`src/rtl/mem_arbiter_if.sv`:
```
// -----------------------------------------------------------------------------
// mem_arbiter_if
// Bundles every bus of the memory arbiter: the instruction-fetch requester,
// the data requester, the shared single-port memory, and the stall/err
// status outputs.
//
// Handshake: a requester raises xReq together with its operands and holds
// them stable until it sees xAck high for exactly one cycle. The arbiter
// keeps memCe high for the whole grant, and the memory completes the
// access by raising memAck for one cycle with memRdData valid in that same
// cycle.
//
// Modports
//   slave  : the arbiter's side (requests and memory response in, acks,
//            read data, memory request, stall, err and dbg_state out)
//   master : the environment's side (exact mirror of slave)
//
// Signals
//   iReq/iAddr/iData/iAck                : instruction-fetch port (read-only)
//   dReq/dWr/dAddr/dWtData/dRdData/dAck  : data port
//   memCe/memWe/memAddr/memWtData        : shared memory request
//   memRdData/memAck                     : shared memory response
//   stall                                : pipeline hold request
//   err                                  : one-cycle abort flag
//   dbg_state                            : arbiter FSM state (debug)
// -----------------------------------------------------------------------------
interface mem_arbiter_if #(
  parameter int AW = 32,
  parameter int DW = 32
);
  logic          iReq;
  logic [AW-1:0] iAddr;
  logic [DW-1:0] iData;
  logic          iAck;

  logic          dReq;
  logic          dWr;
  logic [AW-1:0] dAddr;
  logic [DW-1:0] dWtData;
  logic [DW-1:0] dRdData;
  logic          dAck;

  logic          memCe;
  logic          memWe;
  logic [AW-1:0] memAddr;
  logic [DW-1:0] memWtData;
  logic [DW-1:0] memRdData;
  logic          memAck;

  logic          stall;
  logic          err;
  logic [1:0]    dbg_state;

  modport slave (
    input  iReq, iAddr, dReq, dWr, dAddr, dWtData, memRdData, memAck,
    output iData, iAck, dRdData, dAck, memCe, memWe, memAddr, memWtData,
    output stall, err, dbg_state
  );

  modport master (
    output iReq, iAddr, dReq, dWr, dAddr, dWtData, memRdData, memAck,
    input  iData, iAck, dRdData, dAck, memCe, memWe, memAddr, memWtData,
    input  stall, err, dbg_state
  );
endinterface

```
`src/rtl/mem_arbiter.sv`:
```
// -----------------------------------------------------------------------------
// mem_arbiter
// Shares one single-port memory between an instruction-fetch port and a data
// port. A three-state FSM (IDLE, IGRANT, DGRANT) grants one requester at a
// time. The data port wins ties, except that after three consecutive data
// wins against a waiting fetch the fetch is granted. Operands are latched on
// the grant edge, and the memory request is driven from the latched copies.
//
// Parameters
//   AW      : address width
//   DW      : data width
//   TIMEOUT : grant cycles without memAck before an abort (timeout build only)
//
// Ports
//   clk : single clock, rising edge
//   rst : synchronous, active-high reset
//   bus : mem_arbiter_if.slave (requesters, memory, stall, err, dbg_state)
//
// Build option
//   MEMARB_TIMEOUT_EN : when defined, a grant that waits TIMEOUT cycles
//   without memAck is aborted. The granted port gets an ack together with
//   err, and its read data is loaded with 0. When undefined, a grant waits
//   for memAck indefinitely and err is tied low.
// -----------------------------------------------------------------------------
module mem_arbiter #(
  parameter int AW      = 32,
  parameter int DW      = 32,
  parameter int TIMEOUT = 16
) (
  input  logic         clk,
  input  logic         rst,
  mem_arbiter_if.slave bus
);

  typedef enum logic [1:0] {
    IDLE   = 2'd0,
    IGRANT = 2'd1,
    DGRANT = 2'd2
  } state_e;

  state_e        state_q, state_d;
  logic [1:0]    streak_q, streak_d;
  logic [AW-1:0] addr_q, addr_d;
  logic [DW-1:0] wdata_q, wdata_d;
  logic          wr_q, wr_d;
  logic          iack_q, iack_d;
  logic          dack_q, dack_d;
  logic          err_q, err_d;
  logic [DW-1:0] idata_q, idata_d;
  logic [DW-1:0] drd_q, drd_d;

  logic          i_elig;
  logic          d_elig;
  logic          tmo_hit;

  // A port whose ack is high this cycle has just completed. It is not
  // eligible again until the following cycle.
  assign i_elig = bus.iReq & ~iack_q;
  assign d_elig = bus.dReq & ~dack_q;

`ifdef MEMARB_TIMEOUT_EN
  localparam int TW = $clog2(TIMEOUT + 1);

  logic [TW-1:0] tmo_q, tmo_d;

  // The abort fires on the edge that would take the count to TIMEOUT.
  assign tmo_hit = (state_q != IDLE) && !bus.memAck &&
                   (tmo_q == TW'(TIMEOUT - 1));

  always_comb begin
    tmo_d = tmo_q;
    if (state_q == IDLE) begin
      // Every grant is entered from IDLE, so clearing here clears on entry.
      tmo_d = '0;
    end else if (!bus.memAck) begin
      tmo_d = tmo_q + TW'(1);
    end
  end

  always_ff @(posedge clk) begin
    if (rst) begin
      tmo_q <= '0;
    end else begin
      tmo_q <= tmo_d;
    end
  end
`else
  logic unused_timeout;
  assign unused_timeout = ^TIMEOUT;
  assign tmo_hit        = 1'b0;
`endif

  // Next-state, streak, operand latch and completion logic.
  always_comb begin
    state_d  = state_q;
    streak_d = streak_q;
    addr_d   = addr_q;
    wdata_d  = wdata_q;
    wr_d     = wr_q;
    iack_d   = 1'b0;
    dack_d   = 1'b0;
    err_d    = 1'b0;
    idata_d  = idata_q;
    drd_d    = drd_q;

    case (state_q)
      IDLE: begin
        // The data port wins unless the fetch has already lost three
        // times in a row while it was waiting.
        if (d_elig && !(i_elig && (streak_q == 2'd3))) begin
          state_d = DGRANT;
          addr_d  = bus.dAddr;
          wr_d    = bus.dWr;
          wdata_d = bus.dWtData;
          if (i_elig && (streak_q != 2'd3)) begin
            streak_d = streak_q + 2'd1;
          end
        end else if (i_elig) begin
          state_d  = IGRANT;
          addr_d   = bus.iAddr;
          streak_d = 2'd0;
        end
        if (!bus.iReq) begin
          streak_d = 2'd0;
        end
      end

      IGRANT: begin
        if (bus.memAck) begin
          idata_d = bus.memRdData;
          iack_d  = 1'b1;
          state_d = IDLE;
        end else if (tmo_hit) begin
          idata_d = '0;
          iack_d  = 1'b1;
          err_d   = 1'b1;
          state_d = IDLE;
        end
      end

      DGRANT: begin
        if (bus.memAck) begin
          // A write leaves the last read data in place.
          if (!wr_q) begin
            drd_d = bus.memRdData;
          end
          dack_d  = 1'b1;
          state_d = IDLE;
        end else if (tmo_hit) begin
          drd_d   = '0;
          dack_d  = 1'b1;
          err_d   = 1'b1;
          state_d = IDLE;
        end
      end

      default: begin
        state_d = IDLE;
      end
    endcase
  end

  always_ff @(posedge clk) begin
    if (rst) begin
      state_q  <= IDLE;
      streak_q <= 2'd0;
      addr_q   <= '0;
      wdata_q  <= '0;
      wr_q     <= 1'b0;
      iack_q   <= 1'b0;
      dack_q   <= 1'b0;
      err_q    <= 1'b0;
      idata_q  <= '0;
      drd_q    <= '0;
    end else begin
      state_q  <= state_d;
      streak_q <= streak_d;
      addr_q   <= addr_d;
      wdata_q  <= wdata_d;
      wr_q     <= wr_d;
      iack_q   <= iack_d;
      dack_q   <= dack_d;
      err_q    <= err_d;
      idata_q  <= idata_d;
      drd_q    <= drd_d;
    end
  end

  assign bus.memCe     = (state_q != IDLE);
  assign bus.memWe     = (state_q == DGRANT) && wr_q;
  assign bus.memAddr   = addr_q;
  assign bus.memWtData = wdata_q;
  assign bus.iData     = idata_q;
  assign bus.iAck      = iack_q;
  assign bus.dRdData   = drd_q;
  assign bus.dAck      = dack_q;
  assign bus.err       = err_q;
  assign bus.dbg_state = state_q;

  // Stall is combinational so the pipeline holds in the same cycle that it
  // raises a request.
  assign bus.stall = (bus.iReq & ~iack_q) | (bus.dReq & ~dack_q);

endmodule

```
`src/flat_wrapper.sv`:
```
// flat-port wrapper written by rule: the top's interface ports become plain ports
module mem_arbiter_flat 
#(
  parameter int AW      = 32,
  parameter int DW      = 32,
  parameter int TIMEOUT = 16
)
  (clk, rst, bus_iReq, bus_iAddr, bus_dReq, bus_dWr, bus_dAddr, bus_dWtData, bus_memRdData, bus_memAck, bus_iData, bus_iAck, bus_dRdData, bus_dAck, bus_memCe, bus_memWe, bus_memAddr, bus_memWtData, bus_stall, bus_err, bus_dbg_state);
  mem_arbiter_if #(.AW(AW), .DW(DW)) bus_i ();
  input  logic clk;
  input  logic rst;
  input wire logic [$bits(bus_i.iReq)-1:0] bus_iReq;
  input wire logic [$bits(bus_i.iAddr)-1:0] bus_iAddr;
  input wire logic [$bits(bus_i.dReq)-1:0] bus_dReq;
  input wire logic [$bits(bus_i.dWr)-1:0] bus_dWr;
  input wire logic [$bits(bus_i.dAddr)-1:0] bus_dAddr;
  input wire logic [$bits(bus_i.dWtData)-1:0] bus_dWtData;
  input wire logic [$bits(bus_i.memRdData)-1:0] bus_memRdData;
  input wire logic [$bits(bus_i.memAck)-1:0] bus_memAck;
  output wire logic [$bits(bus_i.iData)-1:0] bus_iData;
  output wire logic [$bits(bus_i.iAck)-1:0] bus_iAck;
  output wire logic [$bits(bus_i.dRdData)-1:0] bus_dRdData;
  output wire logic [$bits(bus_i.dAck)-1:0] bus_dAck;
  output wire logic [$bits(bus_i.memCe)-1:0] bus_memCe;
  output wire logic [$bits(bus_i.memWe)-1:0] bus_memWe;
  output wire logic [$bits(bus_i.memAddr)-1:0] bus_memAddr;
  output wire logic [$bits(bus_i.memWtData)-1:0] bus_memWtData;
  output wire logic [$bits(bus_i.stall)-1:0] bus_stall;
  output wire logic [$bits(bus_i.err)-1:0] bus_err;
  output wire logic [$bits(bus_i.dbg_state)-1:0] bus_dbg_state;
  assign bus_i.iReq = bus_iReq;
  assign bus_i.iAddr = bus_iAddr;
  assign bus_i.dReq = bus_dReq;
  assign bus_i.dWr = bus_dWr;
  assign bus_i.dAddr = bus_dAddr;
  assign bus_i.dWtData = bus_dWtData;
  assign bus_i.memRdData = bus_memRdData;
  assign bus_i.memAck = bus_memAck;
  assign bus_iData = bus_i.iData;
  assign bus_iAck = bus_i.iAck;
  assign bus_dRdData = bus_i.dRdData;
  assign bus_dAck = bus_i.dAck;
  assign bus_memCe = bus_i.memCe;
  assign bus_memWe = bus_i.memWe;
  assign bus_memAddr = bus_i.memAddr;
  assign bus_memWtData = bus_i.memWtData;
  assign bus_stall = bus_i.stall;
  assign bus_err = bus_i.err;
  assign bus_dbg_state = bus_i.dbg_state;
  mem_arbiter #(.AW(AW), .DW(DW), .TIMEOUT(TIMEOUT)) u_core (.clk(clk), .rst(rst), .bus(bus_i));
endmodule
```
`config.mk`:
```
export PLATFORM = ihp-sg13g2
export DESIGN_NAME = mem_arbiter_flat
export DESIGN_NICKNAME = d
export VERILOG_FILES = /design/src/rtl/mem_arbiter_if.sv /design/src/rtl/mem_arbiter.sv /design/src/flat_wrapper.sv
export SDC_FILE = /design/constraint.sdc
export NUM_CORES = 1
export LEC_CHECK = 0
export BUFFER_PORTS_ARGS = -buffer_cell sg13g2_buf_2
export CELL_PAD_IN_SITES_DETAIL_PLACEMENT = 0
export CELL_PAD_IN_SITES_GLOBAL_PLACEMENT = 1
export CORE_MARGIN = 20
export CORE_UTILIZATION = 35
export DETAILED_ROUTE_END_ITERATION = 12
export PLACE_DENSITY = 0.82
export SETUP_SLACK_MARGIN = 0.2
export SLEW_MARGIN = 30
export SYNTH_ARGS = -nofsm -noshare
export SYNTH_HDL_FRONTEND = slang
export SYNTH_SLANG_ARGS = --single-unit
```
`constraint.sdc`:
```
create_clock -name clk -period 0.86 [get_ports clk]
set_input_delay 0.172 -clock clk [delete_from_list [all_inputs] [get_ports clk]]
set_output_delay 0.172 -clock clk [all_outputs]
set_load 0.01 [all_outputs]
```
`ihp-sg13g2_excerpts/config.mk`:
```
# Excerpt of ihp-sg13g2/config.mk
# The design's config.mk overrides what is set with ?=.
export DONT_USE_CELLS += \
sg13g2_lgcp_1 \
sg13g2_sighold \
sg13g2_slgcp_1 \
sg13g2_dfrbp_2
export IO_PLACER_V ?= Metal2
export IO_PLACER_H ?= Metal3
export MIN_ROUTING_LAYER    ?= Metal2
export MAX_ROUTING_LAYER    ?= Metal5
```
`ihp-sg13g2_excerpts/tech.lef`:
```
# Excerpt of ihp-sg13g2/lef/sg13g2_tech.lef
LAYER Metal2
  TYPE ROUTING ;
  DIRECTION VERTICAL ;
  PITCH 0.48 ;
  WIDTH 0.20 ;
END Metal2
LAYER Metal3
  TYPE ROUTING ;
  DIRECTION HORIZONTAL ;
  PITCH 0.42 ;
  WIDTH 0.20 ;
END Metal3
LAYER Metal4
  TYPE ROUTING ;
  DIRECTION VERTICAL ;
  PITCH 0.48 ;
  WIDTH 0.20 ;
END Metal4
LAYER Metal5
  TYPE ROUTING ;
  DIRECTION HORIZONTAL ;
  PITCH 0.42 ;
  WIDTH 0.20 ;
END Metal5
# Excerpt of ihp-sg13g2/lef/sg13g2_stdcell.lef
SITE CoreSite
  CLASS CORE ;
  SIZE 0.48 BY 3.78 ;
END CoreSite
```
`ihp-sg13g2_excerpts/setRC.tcl`:
```
# Excerpt of ihp-sg13g2/setRC.tcl
# kohm/um and pF/um, for estimates until the routed wires are extracted.
set_layer_rc -layer Metal2 -resistance 2.53519E-03 -capacitance 1.69121E-04
set_layer_rc -layer Metal3 -resistance 1.54329E-03 -capacitance 1.82832E-04
set_layer_rc -layer Metal4 -resistance 6.31424E-04 -capacitance 1.66454E-04
set_layer_rc -layer Metal5 -resistance 6.84051E-04 -capacitance 8.57431E-05
set_wire_rc -signal -resistance 2.07259E-03 -capacitance 1.73072E-04
set_wire_rc -clock -resistance 2.48603E-03 -capacitance 1.44812E-04
```
`ihp-sg13g2_excerpts/cells.lib`:
```
/* Excerpt of the cell library that the flow read, with its values unchanged. Cells: for some kinds
   of gate, the type with the most instances after synthesis of the first run. It also covers part
   of the worst setup path after layout of the first run. Delay tables are given for some arcs of
   that path, cut to the rows and columns near its slews and loads. Other cells, attributes and
   tables are omitted. */
/* ihp-sg13g2/lib/sg13g2_stdcell_typ_1p20V_25C.lib */
library (sg13g2_stdcell_typ_1p20V_25C) {
  delay_model : table_lookup;
  capacitive_load_unit (1,pf);
  leakage_power_unit : "1pW";
  time_unit : "1ns";
  voltage_unit : "1V";
  input_threshold_pct_fall : 50;
  input_threshold_pct_rise : 50;
  nom_temperature : 25;
  nom_voltage : 1.2;
  output_threshold_pct_fall : 50;
  output_threshold_pct_rise : 50;
  slew_lower_threshold_pct_fall : 20;
  slew_lower_threshold_pct_rise : 20;
  slew_upper_threshold_pct_fall : 80;
  slew_upper_threshold_pct_rise : 80;
  operating_conditions (sg13g2_stdcell_typ_1p20V_25C) {
    process : 1;
    temperature : 25;
    voltage : 1.2;
  }
  lu_table_template (TIMING_DELAY_7x7ds1) {
    variable_1 : input_net_transition;
    variable_2 : total_output_net_capacitance;
  }
  cell (sg13g2_a21oi_1) {
    area : 9.072;
    cell_leakage_power : 114.477;
    pin (Y) {
      direction : "output";
      function : "!((A1*A2)+B1)";
      max_capacitance : 0.3;
      timing () {
        related_pin : "A2";
        timing_sense : negative_unate;
        timing_type : combinational;
        cell_fall (TIMING_DELAY_7x7ds1) {
          index_1 ("0.0966, 0.174");
          index_2 ("0.001, 0.0234");
          values ( \
            "0.0725252, 0.175583", \
            "0.0914559, 0.207923" \
          );
        }
      }
    }
    pin (A1) {
      direction : "input";
      capacitance : 0.00301392;
      rise_capacitance : 0.00298592;
      fall_capacitance : 0.00304192;
    }
    pin (A2) {
      direction : "input";
      capacitance : 0.00304949;
      rise_capacitance : 0.00309582;
      fall_capacitance : 0.00300316;
    }
    pin (B1) {
      direction : "input";
      capacitance : 0.00287829;
      rise_capacitance : 0.0029488;
      fall_capacitance : 0.00280779;
    }
  }
  cell (sg13g2_buf_8) {
    area : 23.5872;
    pin (X) {
      direction : "output";
      function : "A";
      max_capacitance : 2.4;
      timing () {
        related_pin : "A";
        timing_sense : positive_unate;
        timing_type : combinational;
        cell_fall (TIMING_DELAY_7x7ds1) {
          index_1 ("0.0186, 0.0966");
          index_2 ("0.001, 0.1872");
          values ( \
            "0.0630408, 0.128584", \
            "0.100198, 0.166951" \
          );
        }
      }
    }
    pin (A) {
      direction : "input";
      capacitance : 0.00856578;
      rise_capacitance : 0.00870885;
      fall_capacitance : 0.00842272;
    }
  }
  cell (sg13g2_dfrbpq_1) {
    area : 48.9888;
    cell_leakage_power : 510.516;
    pin (Q) {
      direction : "output";
      function : "IQ";
      max_capacitance : 0.3;
    }
    pin (CLK) {
      direction : "input";
      capacitance : 0.00276968;
      rise_capacitance : 0.00296935;
      fall_capacitance : 0.00253673;
    }
    pin (D) {
      direction : "input";
      capacitance : 0.00141962;
      rise_capacitance : 0.00140953;
      fall_capacitance : 0.00142972;
    }
    pin (RESET_B) {
      direction : "input";
      capacitance : 0.00508666;
      rise_capacitance : 0.00509659;
      fall_capacitance : 0.00507838;
    }
    ff (IQ,IQN) {
      clear : "RESET_B'";
      clocked_on : "CLK";
      next_state : "D";
    }
  }
  cell (sg13g2_dfrbpq_2) {
    area : 50.8032;
    pin (Q) {
      direction : "output";
      function : "IQ";
      max_capacitance : 0.6;
      timing () {
        related_pin : "CLK";
        timing_sense : non_unate;
        timing_type : rising_edge;
        cell_fall (TIMING_DELAY_7x7ds1) {
          index_1 ("0.0186, 0.0966, 0.174");
          index_2 ("0.001, 0.0468");
          values ( \
            "0.166796, 0.229169", \
            "0.204373, 0.266674", \
            "0.229688, 0.291984" \
          );
        }
      }
    }
    pin (CLK) {
      direction : "input";
      capacitance : 0.00277906;
      rise_capacitance : 0.00297907;
      fall_capacitance : 0.00254571;
    }
    pin (D) {
      direction : "input";
      capacitance : 0.00142328;
      rise_capacitance : 0.00141333;
      fall_capacitance : 0.00143324;
    }
    pin (RESET_B) {
      direction : "input";
      capacitance : 0.00513072;
      rise_capacitance : 0.00514108;
      fall_capacitance : 0.00512209;
    }
    ff (IQ,IQN) {
      clear : "RESET_B'";
      clocked_on : "CLK";
      next_state : "D";
    }
  }
  cell (sg13g2_nand2_1) {
    area : 7.2576;
    cell_leakage_power : 81.2456;
    pin (Y) {
      direction : "output";
      function : "!(A*B)";
      max_capacitance : 0.3;
    }
    pin (A) {
      direction : "input";
      capacitance : 0.00288593;
      rise_capacitance : 0.00292764;
      fall_capacitance : 0.00284422;
    }
    pin (B) {
      direction : "input";
      capacitance : 0.00297812;
      rise_capacitance : 0.00309603;
      fall_capacitance : 0.0028602;
    }
  }
  cell (sg13g2_o21ai_1) {
    area : 9.072;
    pin (Y) {
      direction : "output";
      function : "!((A1+A2)*B1)";
      max_capacitance : 0.3;
      timing () {
        related_pin : "A1";
        timing_sense : negative_unate;
        timing_type : combinational;
        cell_rise (TIMING_DELAY_7x7ds1) {
          index_1 ("0.0186, 0.0966");
          index_2 ("0.001, 0.0234, 0.039");
          values ( \
            "0.0668415, 0.223627, 0.330984", \
            "0.0953483, 0.256032, 0.363672" \
          );
        }
      }
    }
    pin (A1) {
      direction : "input";
      capacitance : 0.00337155;
      rise_capacitance : 0.00346418;
      fall_capacitance : 0.00327892;
    }
    pin (A2) {
      direction : "input";
      capacitance : 0.0033406;
      rise_capacitance : 0.00352754;
      fall_capacitance : 0.00315366;
    }
    pin (B1) {
      direction : "input";
      capacitance : 0.00320963;
      rise_capacitance : 0.00329962;
      fall_capacitance : 0.00311964;
    }
  }
}
```
**The excerpt's cells in the synthesized netlist of the first run**

Instances and area:

| cell | count | area (µm²) |
|---|---|---|
| nand2_1 | 151 | 1095.9 |
| dfrbpq_1 | 135 | 6613.5 |
| a21oi_1 | 130 | 1179.4 |
| o21ai_1 | 36 | 326.6 |
| buf_8 | 18 | 424.6 |
| other types (29) | 182 | 1856.1 |
| total | 652 | 11496.0 |

**Slew, load and delay along the final worst setup path of the first run**

Loads are pin plus wire capacitance. Wire resistance can move a delay away from a plain table lookup.

- Kind: reg2reg
- Clock arrival at the launching flip-flop: 0.3711 ns

Arc by arc:

| cell | arc | transitions | input wire delay (ns) | slew at the input (ns) | fanout | output load (pF) | arc delay (ns) | arrival at the output (ns) |
|---|---|---|---|---|---|---|---|---|
| dfrbpq_2 | CLK->Q | rise->fall | 0.0000 | 0.0266 | 3 | 0.0197 | 0.1958 | 0.5669 |
| nand2b_2 | A_N->Y | fall->fall | 0.0004 | 0.0429 | 2 | 0.0122 | 0.1215 | 0.6888 |
| buf_1 | A->X | fall->fall | 0.0002 | 0.0508 | 1 | 0.0080 | 0.0836 | 0.7725 |
| a21o_2 | B1->X | fall->fall | 0.0001 | 0.0344 | 2 | 0.0230 | 0.1596 | 0.9322 |
| buf_8 | A->X | fall->fall | 0.0003 | 0.0593 | 6 | 0.0836 | 0.1100 | 1.0425 |
| buf_8 | A->X | fall->fall | 0.0033 | 0.0474 | 3 | 0.0242 | 0.0848 | 1.1306 |
| buf_8 | A->X | fall->fall | 0.0007 | 0.0251 | 2 | 0.0221 | 0.0734 | 1.2048 |
| o21ai_1 | A1->Y | fall->rise | 0.0008 | 0.0237 | 1 | 0.0124 | 0.1487 | 1.3542 |
| a21oi_1 | A2->Y | rise->fall | 0.0003 | 0.1540 | 1 | 0.0059 | 0.1113 | 1.4658 |

- Data arrival time: 1.4659 ns
- Data required time: 1.1000 ns
- Path slack: -0.3659 ns

==> reports/qor.yml, run 1 <==
status:
  status: "complete, but fails checks"
  violations: "max-fanout violations, negative setup slack"
layout:
  syn2layout_area_growth_pct: 107
  diodes: 0
  fin_util: 0.741
  stdcell_count: 1481
  drive_above_1_share: 0.469
  fin_nets: 1610
sta:
  drv_fanout: 1
  rsz0062_at_grt: "yes"
  clock.fmax_ghz: 0.816
  finClkSkew_ns: 0.00874
  tightest_slew_ns: 0.219
  final.min_clock_period_ns: 1.23
  hold_viol_final: 0
  fin_ws_ns: -0.366
  fin_hold_ws_ns: 0.0239
  setup_viol: 144
  relSlewSlack: 0.913
  period_share: 1.43
  slew_viol_final: 0
placement:
  io_buffers: 268
  dp_hpwl_microns: 25600
  place.gp.congestion: 0.558
  placedCellCount: 1131
  place_ws_ns: -0.304
setup_path:
  required_ns: 1.10
  end_kind: "flop"
  timing.rr.start: "u_core.bus.dAck"
  start_kind: "flop"
  cp_max_fo: 6
  worst-r2r-cell-count: 8
  regToRegSetupSlack_ns: -0.37
  worstSetupPathType: "reg2reg"
  crit_path_start: "u_core.bus.dAck"
  critPathCapture: "u_core.bus.memWtData[23]"
  r2r-end: "u_core.bus.memWtData[23]"
  arrival_ns: 1.47
run:
  drv_cap: 0
logic_synthesis:
  synth_cell_types: 34
  ys_seq_elements: 135
  netlist_area_sq_um: 11500
  syn_inst: 652
  avgSynthCellArea_sq_um: 17.6
  synth_warnings: 1
  ys_seq_area_frac: 0.575
  ys.flop_type: "dfrbpq_1"
route:
  drc: 0
  routed_wl_microns: 48600
  wire_per_inst_microns: 32.8
  vias: 8333
  via_per_inst: 5.63
  drtIter0Drc: 752
  ant_nets: 0
  dr.pass1.iters: 5
clock_network:
  cts_made_buffers: 49
  root_buffer: "buf_8"
  clkSinkCount: 135
  cts.clk_slew.worst_paths_ns: 0.03
  insertion_delay_ns: 0.37
  cts_buffer_depth: 3
  cts_tree: "done"
  cts_max_level: 5
floorplan:
  chipHeight_microns: 221
  core_sq_um: 32100
  die-area_sq_um: 48900
  die_w_microns: 221
  io_pins: 270
  taps: 0
  initial_core_util: 0.358
  num_rows: 47
power_and_ir_drop:
  p_leak_nw: 855
  p_per_area_nw_per_um2: 890
  power_mw: 21.2
  ir_drop_uv: 16800
global_routing:
  grt_use_total: 0.108
  grt_max_degree: 17
  antenna_found_initial: 0
  grt_pass1_wl_microns: 59100
  overflow: 0
  grt_pass1_vias: 7712
min_path:
  hp-class: "in2reg"
==> how the worst min path moves through the flow <==
| stage | startpoint | end | slack (ns) | cells past startpoint |
|---|---|---|---|---|
| 5_1_grt | bus_dWtData[28] | u_core.bus.memWtData[28] | -0.007 | 3 |
| 3_5_place_dp | u_core.bus.dRdData[4] | u_core.bus.dRdData[4] | 0.29 | 2 |
| 2_1_floorplan | bus_memRdData[0] | u_core.bus.dRdData[0] | 0.27 | 2 |
| 6_report | bus_dAddr[20] | u_core.bus.memAddr[20] | 0.02 | 3 |
| 4_1_cts | bus_dAddr[11] | u_core.bus.memAddr[11] | 0.0009 | 3 |
| 3_3_place_gp | u_core.bus.dRdData[4] | u_core.bus.dRdData[4] | 0.28 | 2 |
==> area by class of cell <==
type | instances | area, sq um
flip-flops and latches | 135 | 6770
fillers | 1154 | 8340
inverters | 35 | 203
clock inverters | 7 | 38.1
tie cells | 136 | 987
clock buffers | 49 | 1500
multi-input cells | 420 | 4420
repair buffers | 699 | 9890
==> what timing repair did <==
item / CTS / global route
pin swaps: 83 / 50
cloned: 0 / 0
hold endpoints to repair: 126 / 1
setup buffers: 122 / 63
resized for setup: 178 / 169
hold buffers: 108 / 1
endpoints found under the setup margin: 269 / 270
==> power breakdown <==
group	total, mW	internal, mW	switching, mW
sequential	9.30	9.08	0.215
clock	8.05	5.54	2.51
combinational	3.85	2.26	1.59
==> routing by layer <==
metal	vias up	GRT usage	wire length, microns	part of all wire
Metal1	3854	-	-	-
Metal3	587	0.156	18600	0.38
Metal5	-	0	26	0.00054
Metal4	7	0.00653	5030	0.10
Metal2	3885	0.286	25000	0.51
==> synthesized netlist by cell type (2+ instances only) <==
cell type | n | area (sq um)
o21ai_1 | 36 | 327
nand2_1 | 151 | 1100
nor2_1 | 3 | 21.8
nor2_2 | 2 | 21.8
dfrbpq_1 | 135 | 6610
a221oi_1 | 32 | 464
buf_1 | 17 | 123
buf_16 | 2 | 90.7
nand2_2 | 11 | 120
nand3_1 | 33 | 299
a21oi_1 | 130 | 1180
and2_1 | 3 | 27.2
buf_4 | 8 | 116
buf_2 | 15 | 136
inv_1 | 34 | 185
buf_8 | 18 | 425
nor2b_1 | 4 | 36.3
nor2b_2 | 2 | 25.4
==> sequential cells by signal, indices dropped and copies added (netlist names) <==
| register | flops |
|---|---|
| u_core.bus.iData | 32 |
| u_core.bus.dAck | 1 |
| u_core.bus.iAck | 1 |
| u_core.streak_q | 2 |
| u_core.wr_q | 1 |
| u_core.bus.memAddr | 32 |
| u_core.bus.dbg_state | 2 |
| u_core.bus.dRdData | 32 |
| u_core.bus.memWtData | 32 |
==> layout by cell type, fill, tap and decap left out <==
| cell | instances |
|---|---|
| a21o_1 | 1 |
| nand3b_1 | 1 |
| or2_1 | 1 |
| mux2_1 | 1 |
| nand4_1 | 1 |
| dfrbpq_2 | 85 |
| nor2b_1 | 2 |
| nand3_1 | 33 |
| nand2_1 | 66 |
| mux2_2 | 1 |
| nor2b_2 | 4 |
| buf_2 | 208 |
| nor3_2 | 1 |
| nand2b_1 | 1 |
| and2_2 | 1 |
| nor2_1 | 1 |
| a21o_2 | 1 |
| dlygate4sd3_1 | 109 |
| buf_8 | 180 |
| buf_4 | 13 |
| nand2_2 | 96 |
| dfrbpq_1 | 50 |
| inv_1 | 41 |
| nor2_2 | 4 |
| buf_16 | 41 |
| o21ai_1 | 36 |
| tiehi | 135 |
| buf_1 | 197 |
| a221oi_1 | 32 |
| inv_8 | 1 |
| a21oi_2 | 55 |
| a21oi_1 | 76 |
| nand2b_2 | 1 |
| nor4_2 | 1 |
| tielo | 1 |
| or2_2 | 1 |
| and2_1 | 2 |
==> stage by stage <==
stage,TNS (ns),cell area (sq um)
6_report,-29.61,23800
5_1_grt,-38.17,23800
4_1_cts,-22.76,22000
3_5_place_dp,-18.83,16100
3_3_place_gp,-16.82,16100
2_1_floorplan,-4.81,13200
==> cell families after synthesis <==
group                  after synthesis  synth area share
and+or+nand+nor                    217             0.151
AOI/OAI and AO/OA                  201             0.175
DFF                                135             0.575
buffers and inverters               95            0.0942
muxes                                2           0.00331
other                                2           0.00126
==> worst max-delay path, cell delays in order, from the launching register on <==
cell and delay (ns):
dfrbpq_2 0.20, nand2b_2 0.12, buf_1 0.08, a21o_2 0.16, buf_8 0.11, buf_8 0.08, buf_8 0.07, o21ai_1 0.15
a21oi_1 0.11
(Power assumes the default switching activity.)
==> run 2, diff against run 1 <==
ABC_AREA = 1   (was unset)
==> run 2 against run 1 <==
Register-to-register slack barely moved. Clock-buffer cell count stayed put. The run still ends with max-fanout violations, negative setup slack unresolved. Flip-flop and latch count did not move. Clock power fell by 1%.
==> reports/qor.yml, run 2 <==
placement:
  io_buffers: 268
  dp_hpwl_microns: 26300
  place.gp.congestion: 0.565
min_path:
  min_path_cells: 3
  hp-class: "in2reg"
logic_synthesis:
  synth_warnings: 1
  yosys.area.top_type: "dfrbpq_1"
  avgSynthCellArea_sq_um: 15.2
  syn_inst: 823
  ys_seq_area_frac: 0.529
  ys.flop_type: "dfrbpq_1"
  synth_top_area_frac: 0.529
  netlist_area_sq_um: 12500
  ys_seq_elements: 135
  synthTopCellsByCount: "inv_1, dfrbpq_1, a21oi_1, nand2_1"
  synth_most_common_cell: "inv_1"
  synth_area_leaders: "dfrbpq_1, a21oi_1, inv_1, nand2_1, nor2b_1"
  synth_cell_types: 22
sta:
  period_share: 1.41
  hold_viol_final: 0
  clock.fmax_ghz: 0.823
  tightest_slew_ns: 0.177
  fin_ws_ns: -0.356
  drv_fanout: 1
  rsz0062_at_grt: "yes"
  fin_tns_setup_ns: -26.27
  slew_viol_final: 0
  finClkSkew_ns: 0.00402
  final.min_clock_period_ns: 1.22
  relSlewSlack: 0.930
  setup_viol: 141
power_and_ir_drop:
  power_mw: 21.4
  ir_drop_uv: 28000
  p_leak_nw: 1000
  p_per_area_nw_per_um2: 928
clock_network:
  insertion_delay_ns: 0.37
  clkSinkCount: 135
  cts.clk_slew.worst_paths_ns: 0.03
  cts_made_buffers: 49
  cts_buffer_depth: 3
  root_buffer: "buf_8"
  cts_tree: "done"
  cts_max_level: 5
layout:
  diodes: 0
  syn2layout_area_growth_pct: 84.1
  fill_cells: 1659
  final_common_cell: "buf_2"
  final_cell_mix: "buf_2, buf_1, buf_8"
  fin_util: 0.659
  fin_nets: 1681
  drive_above_1_share: 0.443
setup_path:
  crit_path_cell_trace: "inv_4, nor2_2, buf_2, buf_1, buf_1, buf_1, buf_1, buf_1, buf_2, buf_2, buf_2, buf_2, a21oi_2, nor2_2"
  worst-r2r-cell-count: 14
  slowest_delay_ns: 0.21
  cp_max_fo: 3
  required_ns: 1.11
  crit_family: "buffers and inverters"
  regToRegSetupSlack_ns: -0.36
  cpMaxStageDelayCell: "dfrbpq_2"
  worstSetupPathType: "reg2reg"
  start_kind: "flop"
  worst-path-buf-inv: 11
  arrival_ns: 1.46
  cp.depth: 14
  end_kind: "flop"
route:
  routed_wl_microns: 37200
  vias: 7432
  dr.pass1.iters: 4
  drc: 0
  wire_per_inst_microns: 24.0
  drtIter0Drc: 340
  wl_metal4_microns: 967
  via_per_inst: 4.79
  drt-metal2-wl_microns: 20500
  route.metal3.wl_microns: 15800
  ant_nets: 0
global_routing:
  grt_use_total: 0.0910
  grt_pass1_wl_microns: 54100
  overflow: 0
  antenna_found_initial: 0
  grt_max_degree: 17
  grt_pass1_vias: 7785
run:
  drv_cap: 0
floorplan:
  initial_core_util: 0.358
  num_rows: 49
  chipHeight_microns: 229
  die-area_sq_um: 52400
  core_sq_um: 34900
  die_w_microns: 229
  taps: 0
  io_pins: 270
status:
  violations: "max-fanout violations, negative setup slack"
  status: "complete, but fails checks"
==> run 2: what timing repair did <==
action	in CTS	in global routing
hold buffers	23	5
pin swaps	59	28
endpoints found under the setup margin	270	270
hold endpoints to repair	25	5
resized for setup	265	112
setup buffers	118	44
==> run 2: cell families (layout without fill, tap and decap cells) <==
logic type | count (synthesis) | count (layout) | share of synthesized area
simple gates | 316 | 316 | 0.219
compound gates | 165 | 165 | 0.120
flops | 135 | 135 | 0.529
other cells | 2 | 136 | 0.00116
buf+inv | 205 | 800 | 0.131
==> run 2: final cells by class <==
class                   count  area [sq um]  area share
clock inverters             7          38.1     0.00166
tie cells                 136           987      0.0429
flip-flops and latches    135          6750       0.293
multi-input cells         481          4770       0.207
repair buffers            603          8140       0.354
inverters                 141           822      0.0357
clock buffers              49          1500      0.0654
==> run 2: final timing paths <==
path	start	end
max	u_core.bus.dbg_state[1]	u_core.bus.dbg_state[1]
min	bus_memRdData[6]	u_core.bus.dRdData[6]
max reg2reg	u_core.bus.dbg_state[1]	u_core.bus.dbg_state[1]
min reg2reg	u_core.bus.dRdData[11]	u_core.bus.dRdData[11]
==> run 2: layer usage <==
metal   part of all wire  vias to the layer above  global-route usage
Metal2              0.55                     3292               0.228
Metal1                 -                     4019                   -
Metal4             0.026                        4             0.00295
Metal5           0.00040                        -                   0
Metal3              0.42                      117               0.143
==> run 2: power by group <==
part,switching [mW],internal [mW]
Clock,2.40,5.53
Combinational,1.61,2.34
Sequential,0.224,9.25
Total,4.24,17.1
==> run 2: worst reg2reg max path, stage by stage (launching register included) <==
cell	delay [ns]
dfrbpq_2	0.21
inv_4	0.03
nor2_2	0.05
buf_2	0.09
buf_1	0.07
buf_1	0.06
buf_1	0.06
buf_1	0.06
buf_1	0.07
buf_2	0.07
buf_2	0.07
buf_2	0.07
buf_2	0.08
a21oi_2	0.05
nor2_2	0.05
==> run 2: through the flow <==
stage                     instances  hold WS (ns)  worst slack (ns)  instance area, sq um
after floorplan                 957         0.282           -0.0415                 13800
after global placement         1303         0.273            -0.145                 16900
after detailed placement       1306         0.278            -0.166                 17000
after CTS                      1503      0.000936            -0.269                 21700
after global routing           1552       0.00375            -0.416                 23000
final                          1552        0.0235            -0.356                 23000
==> run 3, diff against run 2 <==
PLACE_DENSITY = 0.76   (was 0.82)
==> run 3 against run 2 <==
The flow still finishes with violations (max-fanout violations, negative setup slack). Register-to-register slack better by 0.02 ns. Sequential power decreased by 0.4%. Critical path depth is the same. Total power shrank 3.1%. Core utilization decreased by 3.6 points. Critical path type unchanged. Critical endpoint unchanged.
==> reports/qor.yml, run 3 (synthesis gave the netlist of run 2 again) <==
status:
  status: "complete, but fails checks"
  violations: "max-fanout violations, negative setup slack"
sta:
  clock.fmax_ghz: 0.839
  drv_fanout: 1
  tightest_slew_ns: 0.174
  slew_viol_final: 0
  final.min_clock_period_ns: 1.19
  hold_viol_final: 0
  fin_hold_ws_ns: 0.0162
  setup_viol: 140
  relSlewSlack: 0.931
  rsz0062_at_grt: "yes"
  period_share: 1.39
  fin_ws_ns: -0.332
  finClkSkew_ns: 0.00392
layout:
  diodes: 0
  fin_util: 0.623
  final_cell_mix: "buf_2, buf_8, inv_1"
  syn2layout_area_growth_pct: 74.1
  fill_cells: 1826
  multi_input_area_sq_um: 4390
  stdcell_count: 1480
  drive_above_1_share: 0.391
  register_area_sq_um: 6720
  fin_nets: 1609
  design_area_sq_um: 21800
  final_common_cell: "buf_2"
power_and_ir_drop:
  p_per_area_nw_per_um2: 951
  p_leak_nw: 1040
  ir_drop_uv: 16900
floorplan:
  taps: 0
  chipHeight_microns: 229
  io_pins: 270
  core_sq_um: 34900
  die-area_sq_um: 52400
  num_rows: 49
  initial_core_util: 0.358
  die_w_microns: 229
global_routing:
  grt_pass1_vias: 7134
  grt_use_total: 0.0811
  antenna_found_initial: 0
  grt_pass1_wl_microns: 48200
  overflow: 0
  grt_max_degree: 17
setup_path:
  regToRegSetupSlack_ns: -0.33
  cp_max_fo: 2
  timing.rr.start: "u_core.bus.dbg_state[1]"
  worst-r2r-cell-count: 14
  arrival_ns: 1.44
  required_ns: 1.11
  start_kind: "flop"
  worstSetupPathType: "reg2reg"
  end_kind: "flop"
  r2r-end: "u_core.bus.dbg_state[1]"
route:
  ant_nets: 0
  vias: 6918
  drtIter0Drc: 274
  wire_per_inst_microns: 23.2
  routed_wl_microns: 34300
  via_per_inst: 4.67
  dr.pass1.iters: 4
  drc: 0
placement:
  dp_hpwl_microns: 26100
  io_buffers: 268
  place.gp.congestion: 0.568
  placedCellCount: 1312
  place_area_sq_um: 16900
min_path:
  hold_end: "u_core.bus.dRdData[5]"
  hold_start: "bus_memRdData[5]"
  hp-class: "in2reg"
  min_path_cells: 3
clock_network:
  clkSinkCount: 135
  cts.clk_slew.worst_paths_ns: 0.03
  cts_max_level: 5
  root_buffer: "buf_8"
  insertion_delay_ns: 0.37
  cts_buffer_depth: 3
  cts_tree: "done"
  cts_made_buffers: 49
run:
  drv_cap: 0
run 3: cell types whose count changed in the layout (fill, tap and decap cells not counted), moves of 8 or more:
cell / change
a21oi_2: -25
dfrbpq_1: +13
nor2_1: +33
a21oi_1: +25
buf_8: -8
nor2_2: -33
nand2_2: -29
nand2_1: +29
buf_2: +10
dfrbpq_2: -13
buf_1: -55
dlygate4sd3_1: -13
run 3: timing repair:
item                                    in CTS  in global routing
endpoints found under the setup margin     270                270
hold buffers                                15                  0
endpoints found under the hold margin       19                  0
pin swaps                                   19                 39
gates cloned                                 0                  0
resized for setup                           86                182
setup buffers                               21                 76
run 3: through the flow:
step                setup slack, ns  TNS (ns)  power (mW)
global route                 -0.401    -36.71        21.4
finish                       -0.332    -26.21        20.7
detailed placement           -0.191    -15.22        11.8
floorplan                   -0.0415     -2.30        10.8
CTS                          -0.252    -19.79        20.0
global placement             -0.182    -13.67        11.8
run 3: worst max-delay path: stages (launching register included):
cell and delay (ns):
dfrbpq_2 0.20, inv_4 0.03, nor2_2 0.06, buf_2 0.09, buf_1 0.07, buf_1 0.06
buf_1 0.06, buf_1 0.06, buf_1 0.07, buf_1 0.06, buf_1 0.07, buf_1 0.07
buf_2 0.08, a21oi_2 0.05, nor2_1 0.05
run 3: metal layers:
layer / routed length (microns) / share of wire / GRT usage / vias up
Metal1: - / - / - / 3879
Metal2: 19100 / 0.56 / 0.197 / 2962
Metal3: 14800 / 0.43 / 0.134 / 75
Metal4: 401 / 0.012 / 0 / 2
Metal5: 1 / 0.000029 / 0 / -
run 3: cell type report:
class | count | share of cell area
sequential | 135 | 0.309
clock buffer | 49 | 0.0691
clock inverter | 7 | 0.00175
inverter | 141 | 0.0374
timing repair buffer | 531 | 0.336
multi-input combinational | 481 | 0.202
tie | 136 | 0.0454
run 3: power by group:
| group | total (mW) | switching (mW) | internal, mW |
|---|---|---|---|
| combinational | 3.39 | 1.42 | 1.97 |
| sequential | 9.44 | 0.205 | 9.23 |
| clock | 7.87 | 2.33 | 5.53 |
| total | 20.7 | 3.96 | 16.7 |
run 3: worst max-delay path by stage:
stage / start / to / slack [ns] / depth (start not counted)
5_1_grt: u_core.bus.dbg_state[1] / u_core.bus.dbg_state[1] / -0.40 / 14
4_1_cts: u_core.bus.dbg_state[1] / bus_memWe / -0.25 / 6
3_5_place_dp: bus_dReq / u_core.bus.memWtData[23] / -0.19 / 8
6_report: u_core.bus.dbg_state[1] / u_core.bus.dbg_state[1] / -0.33 / 14
2_1_floorplan: u_core.bus.dAck / u_core.bus.memWtData[10] / -0.04 / 9
3_3_place_gp: bus_dReq / u_core.bus.memWtData[29] / -0.18 / 8
